<file path="config.mk">
export PLATFORM = ihp-sg13g2
export DESIGN_NAME = keypad_scanner
export DESIGN_NICKNAME = d
export VERILOG_FILES = /design/src/rtl/keypad_pkg.sv /design/src/rtl/key_fifo.sv /design/src/rtl/keypad_scanner.sv
export SDC_FILE = /design/constraint.sdc
export NUM_CORES = 1
export LEC_CHECK = 0
export BUFFER_PORTS_ARGS = -buffer_cell sg13g2_buf_4
export CAP_MARGIN = 20
export CORE_MARGIN = 20
export CORE_UTILIZATION = 59
export CTS_CLUSTER_SIZE = 4
export DETAILED_ROUTE_END_ITERATION = 10
export HOLD_SLACK_MARGIN = 0.1
export PLACE_DENSITY = 0.84
export SYNTH_ARGS = -nofsm -noshare
export SYNTH_HDL_FRONTEND = slang
export SYNTH_SLANG_ARGS = --single-unit
export TNS_END_PERCENT = 1
</file>
<file path="constraint.sdc">
create_clock -name clk -period 2.2 [get_ports clk]
set_input_delay 0.22 -clock clk [delete_from_list [all_inputs] [get_ports clk]]
set_output_delay 0.22 -clock clk [all_outputs]
set_load 0.01 [all_outputs]
</file>
<file path="src/rtl/keypad_pkg.sv">
// Shared types and helpers for the matrix keypad scanner.
package keypad_pkg;

  typedef enum logic [1:0] {
    ST_IDLE,
    ST_CAND,
    ST_PRESSED
  } kp_state_e;

  typedef enum logic [1:0] {
    FR_NONE,
    FR_SINGLE,
    FR_MULTI
  } frame_class_e;

  function automatic int kp_clog2(input int value);
    int w;
    w = 0;
    while ((1 << w) < value) w++;
    return w;
  endfunction

endpackage

</file>
<file path="src/rtl/key_fifo.sv">
// Small event queue with a registered read pointer; the head entry is always presented.
// A push into a full queue succeeds only when a pop frees a slot in the same cycle.
module key_fifo
  import keypad_pkg::*;
#(
  parameter int WIDTH = 4,
  parameter int DEPTH = 4
) (
  input  logic             clk,
  input  logic             reset,
  input  logic             push_i,
  input  logic [WIDTH-1:0] data_i,
  input  logic             pop_i,
  output logic [WIDTH-1:0] data_o,
  output logic             full_o,
  output logic             empty_o,
  output logic             overflow_o
);

  localparam int AW = (kp_clog2(DEPTH) > 0) ? kp_clog2(DEPTH) : 1;
  localparam logic [AW:0] PTR_ONE = 1;

  logic [WIDTH-1:0] mem_q [DEPTH];
  logic [AW:0]      wr_ptr_q;
  logic [AW:0]      rd_ptr_q;
  logic             pop_ok;
  logic             push_ok;

  assign empty_o    = (wr_ptr_q == rd_ptr_q);
  assign full_o     = (wr_ptr_q[AW] != rd_ptr_q[AW]) &&
                      (wr_ptr_q[AW-1:0] == rd_ptr_q[AW-1:0]);
  assign pop_ok     = pop_i & ~empty_o;
  assign push_ok    = push_i & (~full_o | pop_ok);
  assign overflow_o = push_i & full_o & ~pop_ok;
  assign data_o     = mem_q[rd_ptr_q[AW-1:0]];

  always_ff @(posedge clk or posedge reset) begin
    if (reset) begin
      wr_ptr_q <= '0;
      rd_ptr_q <= '0;
      for (int i = 0; i < DEPTH; i++) mem_q[i] <= '0;
    end else begin
      if (push_ok) begin
        mem_q[wr_ptr_q[AW-1:0]] <= data_i;
        wr_ptr_q                <= wr_ptr_q + PTR_ONE;
      end
      if (pop_ok) rd_ptr_q <= rd_ptr_q + PTR_ONE;
    end
  end

endmodule

</file>
<file path="src/rtl/keypad_scanner.sv">
// Column-scanning keypad front end: synchronizes rows, classifies each frame and
// debounces one key per frame end. IDLE | no key; CAND | counting stable frames; PRESSED | accepted, awaiting release.
module keypad_scanner
  import keypad_pkg::*;
#(
  parameter int ROWS          = 4,
  parameter int COLS          = 4,
  parameter int SCAN_DIV      = 256,
  parameter int DEBOUNCE      = 4,
  parameter int REPEAT_FRAMES = 0,
  parameter int FIFO_DEPTH    = 4,
  localparam int KEY_W        = kp_clog2(ROWS * COLS)
) (
  input  logic             clk,
  input  logic             reset,
  input  logic [ROWS-1:0]  row_in,
  output logic [COLS-1:0]  col_drv,
  output logic [KEY_W-1:0] key_code,
  output logic             key_valid,
  input  logic             key_ready,
  output logic             overflow
);

  localparam int SLOT_W = (kp_clog2(SCAN_DIV) > 0) ? kp_clog2(SCAN_DIV) : 1;
  localparam int COL_W  = (kp_clog2(COLS) > 0) ? kp_clog2(COLS) : 1;
  localparam int DB_W   = kp_clog2(DEBOUNCE + 1);
  localparam int REP_W  = (kp_clog2(REPEAT_FRAMES + 1) > 0) ? kp_clog2(REPEAT_FRAMES + 1) : 1;

  localparam logic [SLOT_W-1:0] SLOT_LAST = SLOT_W'(SCAN_DIV - 1);
  localparam logic [COL_W-1:0]  COL_LAST  = COL_W'(COLS - 1);
  localparam logic [DB_W-1:0]   DB_LAST   = DB_W'(DEBOUNCE);
  localparam logic [DB_W-1:0]   DB_ONE    = 1;
  localparam logic [REP_W-1:0]  REP_LAST  = REP_W'(REPEAT_FRAMES);
  localparam logic [REP_W-1:0]  REP_ONE   = 1;

  logic [ROWS-1:0]   row_s1_q, row_s2_q;
  logic [SLOT_W-1:0] slot_q;
  logic [COL_W-1:0]  col_q;
  logic [COLS-1:0]   col_drv_q;
  logic [1:0]        hit_cnt_q;
  logic [KEY_W-1:0]  hit_code_q;

  kp_state_e         state_q, state_d;
  logic [KEY_W-1:0]  cand_q, cand_d;
  logic [DB_W-1:0]   cnt_q, cnt_d;
  logic [DB_W-1:0]   rel_q, rel_d;
  logic [REP_W-1:0]  rep_q, rep_d;
  logic              push;

  logic              sample;
  logic              frame_end;
  logic [1:0]        samp_cnt;
  logic [KEY_W-1:0]  samp_code;
  logic [2:0]        tot_sum;
  logic [1:0]        tot_cnt;
  logic [KEY_W-1:0]  tot_code;
  frame_class_e      fclass;

  logic              fifo_full;
  logic              fifo_empty;

  assign sample    = (slot_q == SLOT_LAST);
  assign frame_end = sample && (col_q == COL_LAST);
  assign col_drv   = col_drv_q;
  assign key_valid = ~fifo_empty;

  // Active-row count saturates at 2: anything beyond one key is simply MULTI.
  always_comb begin
    samp_cnt  = 2'd0;
    samp_code = '0;
    for (int r = 0; r < ROWS; r++) begin
      if (row_s2_q[r]) begin
        if (samp_cnt != 2'd2) samp_cnt = samp_cnt + 2'd1;
        samp_code = KEY_W'(r * COLS + int'(col_q));
      end
    end
    tot_sum  = {1'b0, hit_cnt_q} + {1'b0, samp_cnt};
    tot_cnt  = (tot_sum > 3'd2) ? 2'd2 : tot_sum[1:0];
    tot_code = (samp_cnt != 2'd0) ? samp_code : hit_code_q;
    case (tot_cnt)
      2'd0:    fclass = FR_NONE;
      2'd1:    fclass = FR_SINGLE;
      default: fclass = FR_MULTI;
    endcase
  end

  always_comb begin
    state_d = state_q;
    cand_d  = cand_q;
    cnt_d   = cnt_q;
    rel_d   = rel_q;
    rep_d   = rep_q;
    push    = 1'b0;
    if (frame_end) begin
      case (state_q)
        ST_IDLE: begin
          if (fclass == FR_SINGLE) begin
            cand_d = tot_code;
            if (DEBOUNCE == 1) begin
              push    = 1'b1;
              state_d = ST_PRESSED;
              rep_d   = '0;
              rel_d   = '0;
              cnt_d   = '0;
            end else begin
              cnt_d   = DB_ONE;
              state_d = ST_CAND;
            end
          end
        end
        ST_CAND: begin
          if (fclass == FR_SINGLE) begin
            if (tot_code == cand_q) begin
              if (cnt_q + DB_ONE == DB_LAST) begin
                push    = 1'b1;
                state_d = ST_PRESSED;
                rep_d   = '0;
                rel_d   = '0;
                cnt_d   = '0;
              end else begin
                cnt_d = cnt_q + DB_ONE;
              end
            end else begin
              cand_d = tot_code;
              cnt_d  = DB_ONE;
            end
          end else begin
            state_d = ST_IDLE;
            cnt_d   = '0;
          end
        end
        ST_PRESSED: begin
          if (fclass == FR_NONE) begin
            if (rel_q + DB_ONE == DB_LAST) begin
              state_d = ST_IDLE;
              rel_d   = '0;
              rep_d   = '0;
            end else begin
              rel_d = rel_q + DB_ONE;
            end
          end else begin
            rel_d = '0;
            if (REPEAT_FRAMES > 0 && fclass == FR_SINGLE && tot_code == cand_q) begin
              if (rep_q + REP_ONE == REP_LAST) begin
                push  = 1'b1;
                rep_d = '0;
              end else begin
                rep_d = rep_q + REP_ONE;
              end
            end
          end
        end
        default: state_d = ST_IDLE;
      endcase
    end
  end

  always_ff @(posedge clk or posedge reset) begin
    if (reset) begin
      row_s1_q   <= '0;
      row_s2_q   <= '0;
      slot_q     <= '0;
      col_q      <= '0;
      col_drv_q  <= COLS'(1);
      hit_cnt_q  <= 2'd0;
      hit_code_q <= '0;
      state_q    <= ST_IDLE;
      cand_q     <= '0;
      cnt_q      <= '0;
      rel_q      <= '0;
      rep_q      <= '0;
    end else begin
      row_s1_q <= row_in;
      row_s2_q <= row_s1_q;
      if (sample) begin
        slot_q <= '0;
        if (col_q == COL_LAST) begin
          col_q     <= '0;
          col_drv_q <= COLS'(1);
          hit_cnt_q <= 2'd0;
        end else begin
          col_q     <= col_q + COL_W'(1);
          col_drv_q <= {col_drv_q[COLS-2:0], 1'b0};
          hit_cnt_q <= tot_cnt;
        end
        hit_code_q <= tot_code;
      end else begin
        slot_q <= slot_q + SLOT_W'(1);
      end
      state_q <= state_d;
      cand_q  <= cand_d;
      cnt_q   <= cnt_d;
      rel_q   <= rel_d;
      rep_q   <= rep_d;
    end
  end

  key_fifo #(
    .WIDTH (KEY_W),
    .DEPTH (FIFO_DEPTH)
  ) u_fifo (
    .clk        (clk),
    .reset      (reset),
    .push_i     (push),
    .data_i     (cand_d),
    .pop_i      (key_valid & key_ready),
    .data_o     (key_code),
    .full_o     (fifo_full),
    .empty_o    (fifo_empty),
    .overflow_o (overflow)
  );

  logic unused_full;
  assign unused_full = fifo_full;

endmodule

</file>
==> qor.csv, run 1 <==
metric,value,unit
status,"finished, violations left",
failing checks,max-fanout violations,
All-Layer GR Usage,6.50,%
Register Area,3040,um2
CP Capture Type,primary output,
placed cell count,289,
largest cells by area after synthesis,"dfrbpq_1 (57%), mux2_1 (8.5%), xnor2_1 (3.8%)",
unrepaired setup endpoints after global routing,no,
Nets,320,
CTS max path bufs,2,
WP data arrival,1.79,ns
Hold Path Class,input pin to flop,
"Max FO, Critical Path",7,
DRC Markers,0,
wl on Metal2,4390,um
f_max,497,MHz
number of fill cells,349,
Final GP Congestion,0.465,
worst hold endpoint,u_fifo.rd_ptr_q[0]$_DFFE_PP0P_,
total grt overflow,0,
antenna cell count,0,
die width,135,um
top cell type's share of synthesized area,56.8,%
worst path cell trace,buf_1 > inv_1 > a221oi_1 > xnor2_1 > nor4_2 > buf_1 > and3_1 > buf_4,
Vias/cell,6.47,
Final Skew,0.00264,ns
Iter 0 DRT Violations,111,
chip height,135,um
Hold Path Origin,key_ready,
unique cell type count in the Yosys netlist,32,
"Clk Latency, worst-skew pair",0.33,ns
non-filler cells in the finished layout,313,
Top Metal Used,Metal4,
clock-pin slew on the worst setup and hold paths,0.03,ns
Fin. Hold Viols,0,
R2R depth,8,
Worst EP required,1.98,ns
Slowest cell on crit path,a221oi_1,
Critical Path Max Stage Delay,0.25,ns
Leak,204,nW
CTS H-tree depth,4,
share of cells above drive strength 1,13.1,%
core box area,8620,um2
routed len/inst,25.2,um
cell area after synthesis,5350,um2
Num Clock Sinks,62,
YS warnings,1,
Setup TNS Final,0,ns
Initial Util,62.1,%
most numerous cell in the Yosys netlist,dfrbpq_1,
Critical Path Source Type,flop,
"CP delay by family, top",buffers and inverters,
minimum clock period,2.01,ns
Root Driver,buf_4,
max-fanout violation count,1,
r2r setup slk,0.32,ns
Max-slew headroom,85.4,%
IO Pins,17,
Reg-to-Reg Start,row_s2_q[0]$_DFF_PP0_,
Most used DFF post-synth,dfrbpq_1,
worst path bufs/invs,4,
hpwl dp,5870,um
vias in the first global route,2108,
Post-Synthesis Cells,263,
Metal4 wire len,184,um
TritonRoute pass-1 iters,4,
CTS tree,done,
power per cell area,398,nW/um2
area grow syn2layout,13.8,%
reg2reg end,u_fifo.mem_q[6]$_DFFE_PP0P_,
Rows,24,
max-cap violation count,0,
final period utilization,91.5,%
most frequent CP cell,buf_1,
vias,2025,
initial antenna violation count,0,
mean post-synth cell area,20.3,um2
final wirelength,7890,um
hold_ws,0.131,ns
post-cts sizing count,0,
sequential fraction of the synthesis area,56.8,%
first-pass GRT wire length,13000,um
worst hold stages,3,
Crit Path Class,flop to primary output,
Commonest cells post-synth,"dfrbpq_1 (62), mux2_1 (25), inv_1 (20)",
Max VDD drop,3.28,mV
syn_nets,270,
post-synth top area cell,dfrbpq_1,
Multi-input gate area,2100,um2
pin count of the biggest net entering global routing,17,
stages on the worst setup path,8,
DRT antenna net count,0,
Final Setup Violations,0,
"flops & latches, synth",62,
I/O Buffers,16,
num tapcells,0,
Worst Tran Pin Value,0.366,ns
DR WL Metal3,3320,um
final slew viol count,0,
Inserted Clock Buffers,17,
area of the die,18300,um2
Util after Layout,70.6,%
timing repair:
item,in CTS,in global routing
setup endpoints to repair,0,1
hold buffers,4,0
hold endpoints to repair,4,0
setup buffers,0,1
cells in the final DEF, fill, tap and decap left out, drive strengths merged, types with 4 or more instances in the layout:
cell,instances
dlygate4sd3,4
nand3,7
xor2,10
nor2b,5
nor4,5
mux4,4
a21oi,10
dfrbpq,62
nand2,17
nor3,8
nor2,18
xnor2,14
mux2,25
and2,6
inv,22
nand4,8
buf,52
o21ai,19
metal layers:
metal	global-route usage (%)	vias to the layer above
Metal4	0	0
Metal1	-	1068
Metal3	9.67	32
Metal5	0	-
Metal2	17.3	925
worst min-delay path, stage by stage:
cell,delay (ns)
buf_4,0.06
and2_1,0.09
xor2_1,0.06
worst max path at each step:
| stage | startpoint | end |
|---|---|---|
| after detailed placement | row_s2_q[0]$_DFF_PP0_ | u_fifo.mem_q[6]$_DFFE_PP0P_ |
| after global placement | row_s2_q[0]$_DFF_PP0_ | u_fifo.mem_q[10]$_DFFE_PP0P_ |
| after global routing | row_s2_q[0]$_DFF_PP0_ | overflow |
| after floorplan | row_s2_q[2]$_DFF_PP0_ | u_fifo.mem_q[10]$_DFFE_PP0P_ |
| final | row_s2_q[0]$_DFF_PP0_ | overflow |
| after CTS | row_s2_q[0]$_DFF_PP0_ | overflow |
layout make-up:
| cell class | count | area share [%] |
|---|---|---|
| Sequential cell | 62 | 49.9 |
| Timing Repair Buffer | 39 | 7.21 |
| Inverter | 20 | 1.79 |
| Clock inverter | 2 | 0.179 |
| Clock buffer | 17 | 6.44 |
| Multi-Input combinational cell | 173 | 34.5 |
sequential cells by signal, summed over array words and instances, names as in the netlist, 3 cells and up:
name and count:
u_fifo.mem_q 16, slot_q 8, cand_q 4, col_drv 4, hit_code_q 4, row_s1_q 4
row_s2_q 4, cnt_q 3, rel_q 3, u_fifo.rd_ptr_q 3, u_fifo.wr_ptr_q 3
per-stage QoR:
step | total power [W] | area, um2 | setup WS, ns
final | 0.00242 | 6090 | 0.188
after global routing | 0.00249 | 6090 | 0.0323
after CTS | 0.00243 | 6080 | 0.0401
after detailed placement | 0.00158 | 5610 | 0.327
after global placement | 0.00158 | 5610 | 0.473
after floorplan | 0.00157 | 5350 | 0.619
power by group:
part / total (W) / switching (W) / internal, W
Combinational: 0.0000489 / 0.0000288 / 0.0000201
Sequential: 0.00152 / 0.00000357 / 0.00152
Clock: 0.000849 / 0.000300 / 0.000549
kinds of logic (layout without fill, tap and decap cells):
family          Yosys count  in the layout  synth area share, %
flops                    62             62                 56.8
buf+inv                  28             78                 4.00
mux                      29             29                 11.3
xor+xnor                 24             24                 6.51
compound gates           34             34                 6.21
simple gates             86             86                 15.2
Note: power is estimated with default switching activity, not from simulation.
==> run 2, diff against run 1 <==
--- a/config.mk
+++ b/config.mk
@@ -12,7 +12,7 @@
 export CTS_CLUSTER_SIZE = 4
 export DETAILED_ROUTE_END_ITERATION = 10
 export HOLD_SLACK_MARGIN = 0.1
-export PLACE_DENSITY = 0.84
+export PLACE_DENSITY_LB_ADDON = 0.15
 export SYNTH_ARGS = -nofsm -noshare
 export SYNTH_HDL_FRONTEND = slang
 export SYNTH_SLANG_ARGS = --single-unit
==> constraint.sdc (replaced) <==
create_clock -name clk -period 2.2 [get_ports clk]
set_input_delay 0.55 -clock clk [delete_from_list [all_inputs] [get_ports clk]]
set_output_delay 0.55 -clock clk [all_outputs]
set_load 0.01 [all_outputs]
==> run 2 against run 1 <==
Against the previous run:
- the flow still finishes with violations (max-fanout violations)
- sequential share of layout area barely moved
- non-clock buffer count rose by 4
- routed wire length fell by 4.5%
- hold slack improved by 0.065 ns
- register-to-register slack improved by 0.04 ns
- clock-buffer cell count did not move
- clock power barely moved
- first-iteration DRC count fell by 9.0%
- power fell by 0.19%
- setup slack got worse by 0.094 ns
- critical path type unchanged
- highest routed layer unchanged
==> qor.csv, run 2 (synthesized netlist as in run 1, its figures left out) <==
metric,value,unit
pin count of the biggest net entering global routing,17,
max reg flops,16,
Iter 0 DRT Violations,101,
final period utilization,95.8,%
initial antenna violation count,0,
Critical Path Max Stage Delay,0.24,ns
total grt overflow,0,
"commonest non-fill, non-tap cells in the layout","dfrbpq_1 (62), mux2_1 (25), buf_1 (23)",
DR WL Metal3,3180,um
Slowest cell on crit path,dfrbpq_1,
Setup TNS Final,0,ns
"Max FO, Critical Path",7,
Worst EP required,1.65,ns
power per cell area,397,nW/um2
Util after Layout,70.6,%
hpwl dp,5490,um
most frequent CP cell,buf_2,
number of fill cells,376,
TritonRoute pass-1 iters,4,
DRC Markers,0,
CTS H-tree depth,4,
Max VDD drop,8.32,mV
IO Pins,17,
Final Skew,0.00453,ns
wl on Metal2,4260,um
Final Setup Violations,0,
Metal4 wire len,92,um
first-pass GRT wire length,12200,um
"leading cell type in the layout, fill and taps excluded",dfrbpq_1,
Vias/cell,6.23,
Nets,324,
Hold Path Class,flop to flop,
worst path bufs/invs,4,
Crit Path Class,flop to primary output,
Rows,24,
largest register by flop count,u_fifo.mem_q,
share of cells above drive strength 1,13.6,%
Fin. Hold Viols,0,
hold-fix buffer count after cts,0,
num tapcells,0,
chip height,135,um
DRT antenna net count,0,
Initial Util,62.1,%
status,"finished, violations left",
I/O Buffers,16,
area grow syn2layout,13.7,%
f_max,475,MHz
biggest regs,"u_fifo.mem_q: 16 flops, slot_q: 8 flops",
CTS max path bufs,2,
failing checks,max-fanout violations,
max-fanout violation count,1,
Root Driver,buf_4,
final wirelength,7540,um
vias,1976,
Final GP Congestion,0.465,
worst path cell trace,buf_2 > inv_1 > a221oi_1 > buf_2 > xnor2_1 > nor4_2 > and3_1 > buf_4,
minimum clock period,2.11,ns
clock-pin slew on the worst setup and hold paths,0.03,ns
final slew viol count,0,
die width,135,um
CTS tree,done,
Critical Path Source Type,flop,
Num Clock Sinks,62,
Inserted Clock Buffers,17,
routed len/inst,23.8,um
vias in the first global route,2059,
Max-slew headroom,85.8,%
core box area,8620,um2
WP data arrival,1.56,ns
"Clk Latency, worst-skew pair",0.33,ns
Worst Tran Pin Value,0.356,ns
antenna cell count,0,
"CP delay by family, top",buffers and inverters,
area of the die,18300,um2
All-Layer GR Usage,6.17,%
CP Capture Type,primary output,
max-cap violation count,0,
Leak,198,nW
[run 2: changes by cell type in the layout (fill, tap and decap cells not counted)]
| cell | before | now |
|---|---|---|
| dlygate4sd3_1 | 4 | 0 |
| buf_1 | 17 | 23 |
| buf_2 | 2 | 4 |
[run 2: report_power, final]
group	total [W]	internal, W	switching (W)
registers	0.00152	0.00152	0.00000384
logic	0.0000457	0.0000176	0.0000281
clock network	0.000847	0.000549	0.000298
total	0.00242	0.00209	0.000330
[run 2: what timing repair did]
| item | CTS | global route |
|---|---|---|
| gates resized for setup | 0 | 2 |
| setup buffers | 0 | 7 |
| setup endpoints to repair | 0 | 1 |
[run 2: cell type report]
class / count / area (um2) / area share (%)
Clock buffer: 17 / 392 / 6.44
Clock inverter: 2 / 10.9 / 0.179
Inverter: 20 / 109 / 1.79
Multi-Input combinational cell: 173 / 2100 / 34.5
Sequential cell: 62 / 3040 / 49.9
Timing Repair Buffer: 43 / 435 / 7.16
[run 2: per-stage QoR]
step / setup WS (ns) / area, um2 / cells / hold slack, ns / power [W]
finish: 0.0935 / 6080 / 317 / 0.196 / 0.00242
global route: -0.0650 / 6080 / 317 / 0.200 / 0.00249
CTS: 0.0122 / 6030 / 310 / 0.197 / 0.00243
detailed placement: 0.294 / 5620 / 291 / 0.187 / 0.00158
global placement: 0.397 / 5620 / 291 / 0.185 / 0.00158
floorplan: 0.355 / 5350 / 263 / 0.184 / 0.00157
[run 2: worst paths after layout]
| kind | endpoint | startpoint | depth (start not counted) | slack [ns] |
|---|---|---|---|---|
| worst max register to register | u_fifo.mem_q[5]$_DFFE_PP0P_ | row_s2_q[0]$_DFF_PP0_ | 9 | 0.36 |
| worst max-delay path | overflow | row_s2_q[0]$_DFF_PP0_ | 8 | 0.09 |
| worst min register to register | row_s2_q[0]$_DFF_PP0_ | row_s1_q[0]$_DFF_PP0_ | 0 | 0.20 |
| max in group asynchronous | col_drv[2]$_DFFE_PP0P_ | reset | 4 | 1.16 |
| min in group asynchronous | u_fifo.mem_q[9]$_DFFE_PP0P_ | reset | 2 | 0.51 |
| worst min-delay path | row_s2_q[0]$_DFF_PP0_ | row_s1_q[0]$_DFF_PP0_ | 0 | 0.20 |
[run 2: per-layer routing]
metal   GRT usage [%]  vias up  share of wire [%]
Metal1              -     1073                  -
Metal5              0        -                  0
Metal2           15.7      881                 57
Metal4              0        0                1.2
Metal3           9.69       22                 42
[run 2: worst reg2reg max path, stage by stage, from the launching register on]
cell      delay (ns)
dfrbpq_1        0.24
buf_2           0.13
inv_1           0.04
a221oi_1        0.14
buf_2           0.13
xnor2_1         0.12
nor4_2          0.17
buf_1           0.19
nand4_1         0.36
mux2_1          0.21
==> run 3, diff against run 2 <==
--- a/config.mk
+++ b/config.mk
@@ -5,6 +5,7 @@
 export SDC_FILE = /design/constraint.sdc
 export NUM_CORES = 1
 export LEC_CHECK = 0
+export ABC_AREA = 1
 export BUFFER_PORTS_ARGS = -buffer_cell sg13g2_buf_4
 export CAP_MARGIN = 20
 export CORE_MARGIN = 20
==> run 3 against run 2 <==
Against the previous run:
- the flow still finishes with violations (max-fanout violations)
- synthesized cell count up 28%
- sequential share of layout area decreased by 1.7 points
- maximum frequency down 2.0%
- first-iteration DRC count up 46%
- design area rose by 3.5%
- register-to-register slack got worse by 0.31 ns
- cell count rose by 30%
- sequential power is 5% higher
- core utilization up 2.5 points
- hold slack got worse by 0.0029 ns
- highest routed layer unchanged
==> qor.csv, run 3 <==
metric,value,unit
status,"finished, violations left",
failing checks,max-fanout violations,
first-pass GRT wire length,13100,um
max reg flops,16,
Top Usage Layer GRT,Metal2,
Crit Path Class,flop to flop,
YS warnings,1,
All-Layer GR Usage,6.60,%
worst path bufs/invs,18,
Final Instance Area,6300,um2
num tapcells,0,
"Max FO, Critical Path",3,
antenna cell count,0,
chip height,135,um
power per cell area,424,nW/um2
mean post-synth cell area,15.9,um2
Reg-to-Reg Start,slot_q[1]$_DFF_PP0_,
Iter 0 DRT Violations,147,
r2r setup slk,0.05,ns
grt Metal2 use,16.3,%
hold_ws,0.193,ns
routed len/inst,20.9,um
Vias/cell,5.77,
Initial Util,62.1,%
syn_nets,343,
area grow syn2layout,17.6,%
post-synth top area cell,dfrbpq_1,
post-route setup slack,0.0512,ns
share of cells above drive strength 1,12.1,%
Hold Path Class,flop to flop,
biggest regs,"u_fifo.mem_q: 16 flops, slot_q: 8 flops",
Worst EP required,2.42,ns
Critical Path Max Stage Delay,0.20,ns
initial antenna violation count,0,
Final Setup Violations,0,
top cell type's share of synthesized area,56.7,%
CTS tree,done,
WP data arrival,2.37,ns
area of the die,18300,um2
Post-Synthesis Cells,336,
Rows,24,
Fin. Hold Viols,0,
f_max,465,MHz
Util after Layout,73.0,%
Hold Path Origin,row_s1_q[3]$_DFF_PP0_,
"flops & latches, synth",62,
minimum clock period,2.15,ns
most numerous cell in the Yosys netlist,nand2_1,
die width,135,um
DRC Markers,0,
pin count of the biggest net entering global routing,17,
worst hold endpoint,row_s2_q[3]$_DFF_PP0_,
Leak,183,nW
Worst Setup Slack post-DPL,0.311,ns
Root Driver,buf_4,
I/O Buffers,16,
final wirelength,8610,um
unique cell type count in the Yosys netlist,21,
Max VDD drop,5.18,mV
vias in the first global route,2259,
reg2reg end,slot_q[6]$_DFF_PP0_,
Num Clock Sinks,62,
core box area,8620,um2
R2R depth,24,
Final Skew,0.00480,ns
"leading cell type in the layout, fill and taps excluded",nand2_1,
worst path cell trace,nand2_2 > nor2b_2 > nand2_2 > nor2b_2 > nand3_1 > buf_1 > buf_1 > buf_1 > buf_1 > buf_1 > buf_1 > buf_1 > buf_1 > buf_1 > buf_1 > buf_1 > buf_1 > buf_1 > buf_1 > buf_1 > buf_1 > buf_1 > buf_1 > nor2b_1,
CTS H-tree depth,4,
Commonest cells post-synth,"nand2_1 (102), dfrbpq_1 (62), inv_1 (29), nand3_1 (29), nor2_1 (24)",
Inserted Clock Buffers,17,
CP Capture Type,flop,
IO Pins,17,
Worst Tran Pin Value,0.329,ns
"Clk Latency, worst-skew pair",0.33,ns
total grt overflow,0,
largest cells by area after synthesis,"dfrbpq_1 (57%), nand2_1 (14%), nand3_1 (4.9%)",
final period utilization,97.7,%
sequential fraction of the synthesis area,56.7,%
most frequent CP cell,buf_1,
clock-pin slew on the worst setup and hold paths,0.03,ns
largest register by flop count,u_fifo.mem_q,
final slew viol count,0,
worst hold stages,0,
hold-fix buffer count after cts,0,
Critical Path Source Type,flop,
DRT antenna net count,0,
Slowest cell on crit path,dfrbpq_1,
Metal4 Resource Use GR,0,%
"CP delay by family, top",buffers and inverters,
vias,2379,
Final GP Congestion,0.484,
"Cell Area, Placed",5660,um2
CTS max path bufs,2,
Max-slew headroom,86.9,%
"commonest non-fill, non-tap cells in the layout","nand2_1 (101), dfrbpq_1 (61), buf_1 (44)",
max-cap violation count,0,
max-fanout violation count,1,
Nets,419,
TritonRoute pass-1 iters,4,
hpwl dp,5980,um
Metal3 usage,10.7,%
cell area after synthesis,5360,um2
Most used DFF post-synth,dfrbpq_1,
[run 3: changes by cell type in the layout (fill, tap and decap cells not counted), sizes merged, moves of 8 or more]
cell and delta:
nand3 +22, nand2 +87, inv +9, mux2 -23, buf +18, o21ai -10, nor2b +11, xnor2 -8
nand2b +12
[run 3: worst max-delay path by stage]
stage / from / to / slack, ns / cells after the start
2_1_floorplan: reset / cand_q[0]$_DFF_PP0_ / 0.35 / 1
3_3_place_gp: slot_q[0]$_DFF_PP0_ / u_fifo.mem_q[7]$_DFFE_PP0P_ / 0.36 / 11
3_5_place_dp: row_s2_q[1]$_DFF_PP0_ / overflow / 0.31 / 10
4_1_cts: slot_q[0]$_DFF_PP0_ / overflow / 0.02 / 9
5_1_grt: slot_q[1]$_DFF_PP0_ / slot_q[6]$_DFF_PP0_ / -0.16 / 24
6_report: slot_q[1]$_DFF_PP0_ / slot_q[6]$_DFF_PP0_ / 0.05 / 24
[run 3: per-layer routing]
layer | routed length (um) | vias up
Metal5 | 0 | -
Metal4 | 490 | 0
Metal1 | - | 1263
Metal2 | 4560 | 1029
Metal3 | 3570 | 87
[run 3: logic make-up (layout without fill, tap and decap cells)]
kind of cell	after synthesis	after routing	share of synthesized area, %
compound gates	24	24	4.07
xor+xnor	16	16	4.34
buf+inv	33	109	3.66
flops	62	62	56.7
mux	2	2	0.678
simple gates	199	199	30.6
[run 3: worst register-to-register path, delay by kind of cell, from the launching register on]
family | cells | stage delay, ns
DFF | 1 | 0.20
buffers and inverters | 18 | 1.29
and+or+nand+nor | 6 | 0.54
[run 3: stage by stage]
| stage | cells | TNS [ns] | total power, W |
|---|---|---|---|
| 6_report | 412 | 0 | 0.00267 |
| 5_1_grt | 412 | -0.225 | 0.00276 |
| 4_1_cts | 383 | 0 | 0.00268 |
| 3_5_place_dp | 363 | 0 | 0.00183 |
| 3_3_place_gp | 363 | 0 | 0.00182 |
| 2_1_floorplan | 336 | 0 | 0.00174 |
[run 3: timing repair]
item | in CTS | in global routing
setup buffers | 1 | 29
cloned | 0 | 0
endpoints found under the setup margin | 1 | 1
gates resized for setup | 1 | 4
pin swaps | 1 | 5
[run 3: final cells by class]
cell class,instances,area (um2)
Multi-Input combinational cell,241,2140
Inverter,29,158
Fill cell,396,2320
Sequential cell,62,3040
Clock inverter,2,10.9
Timing Repair Buffer,61,561
Clock buffer,17,392
[run 3: where the power goes]
group	switching, W	total [W]	internal (W)
Clock	0.000304	0.000854	0.000550
Combinational	0.000122	0.000222	0.0000998
Sequential	0.0000327	0.00159	0.00156
Total	0.000459	0.00267	0.00221
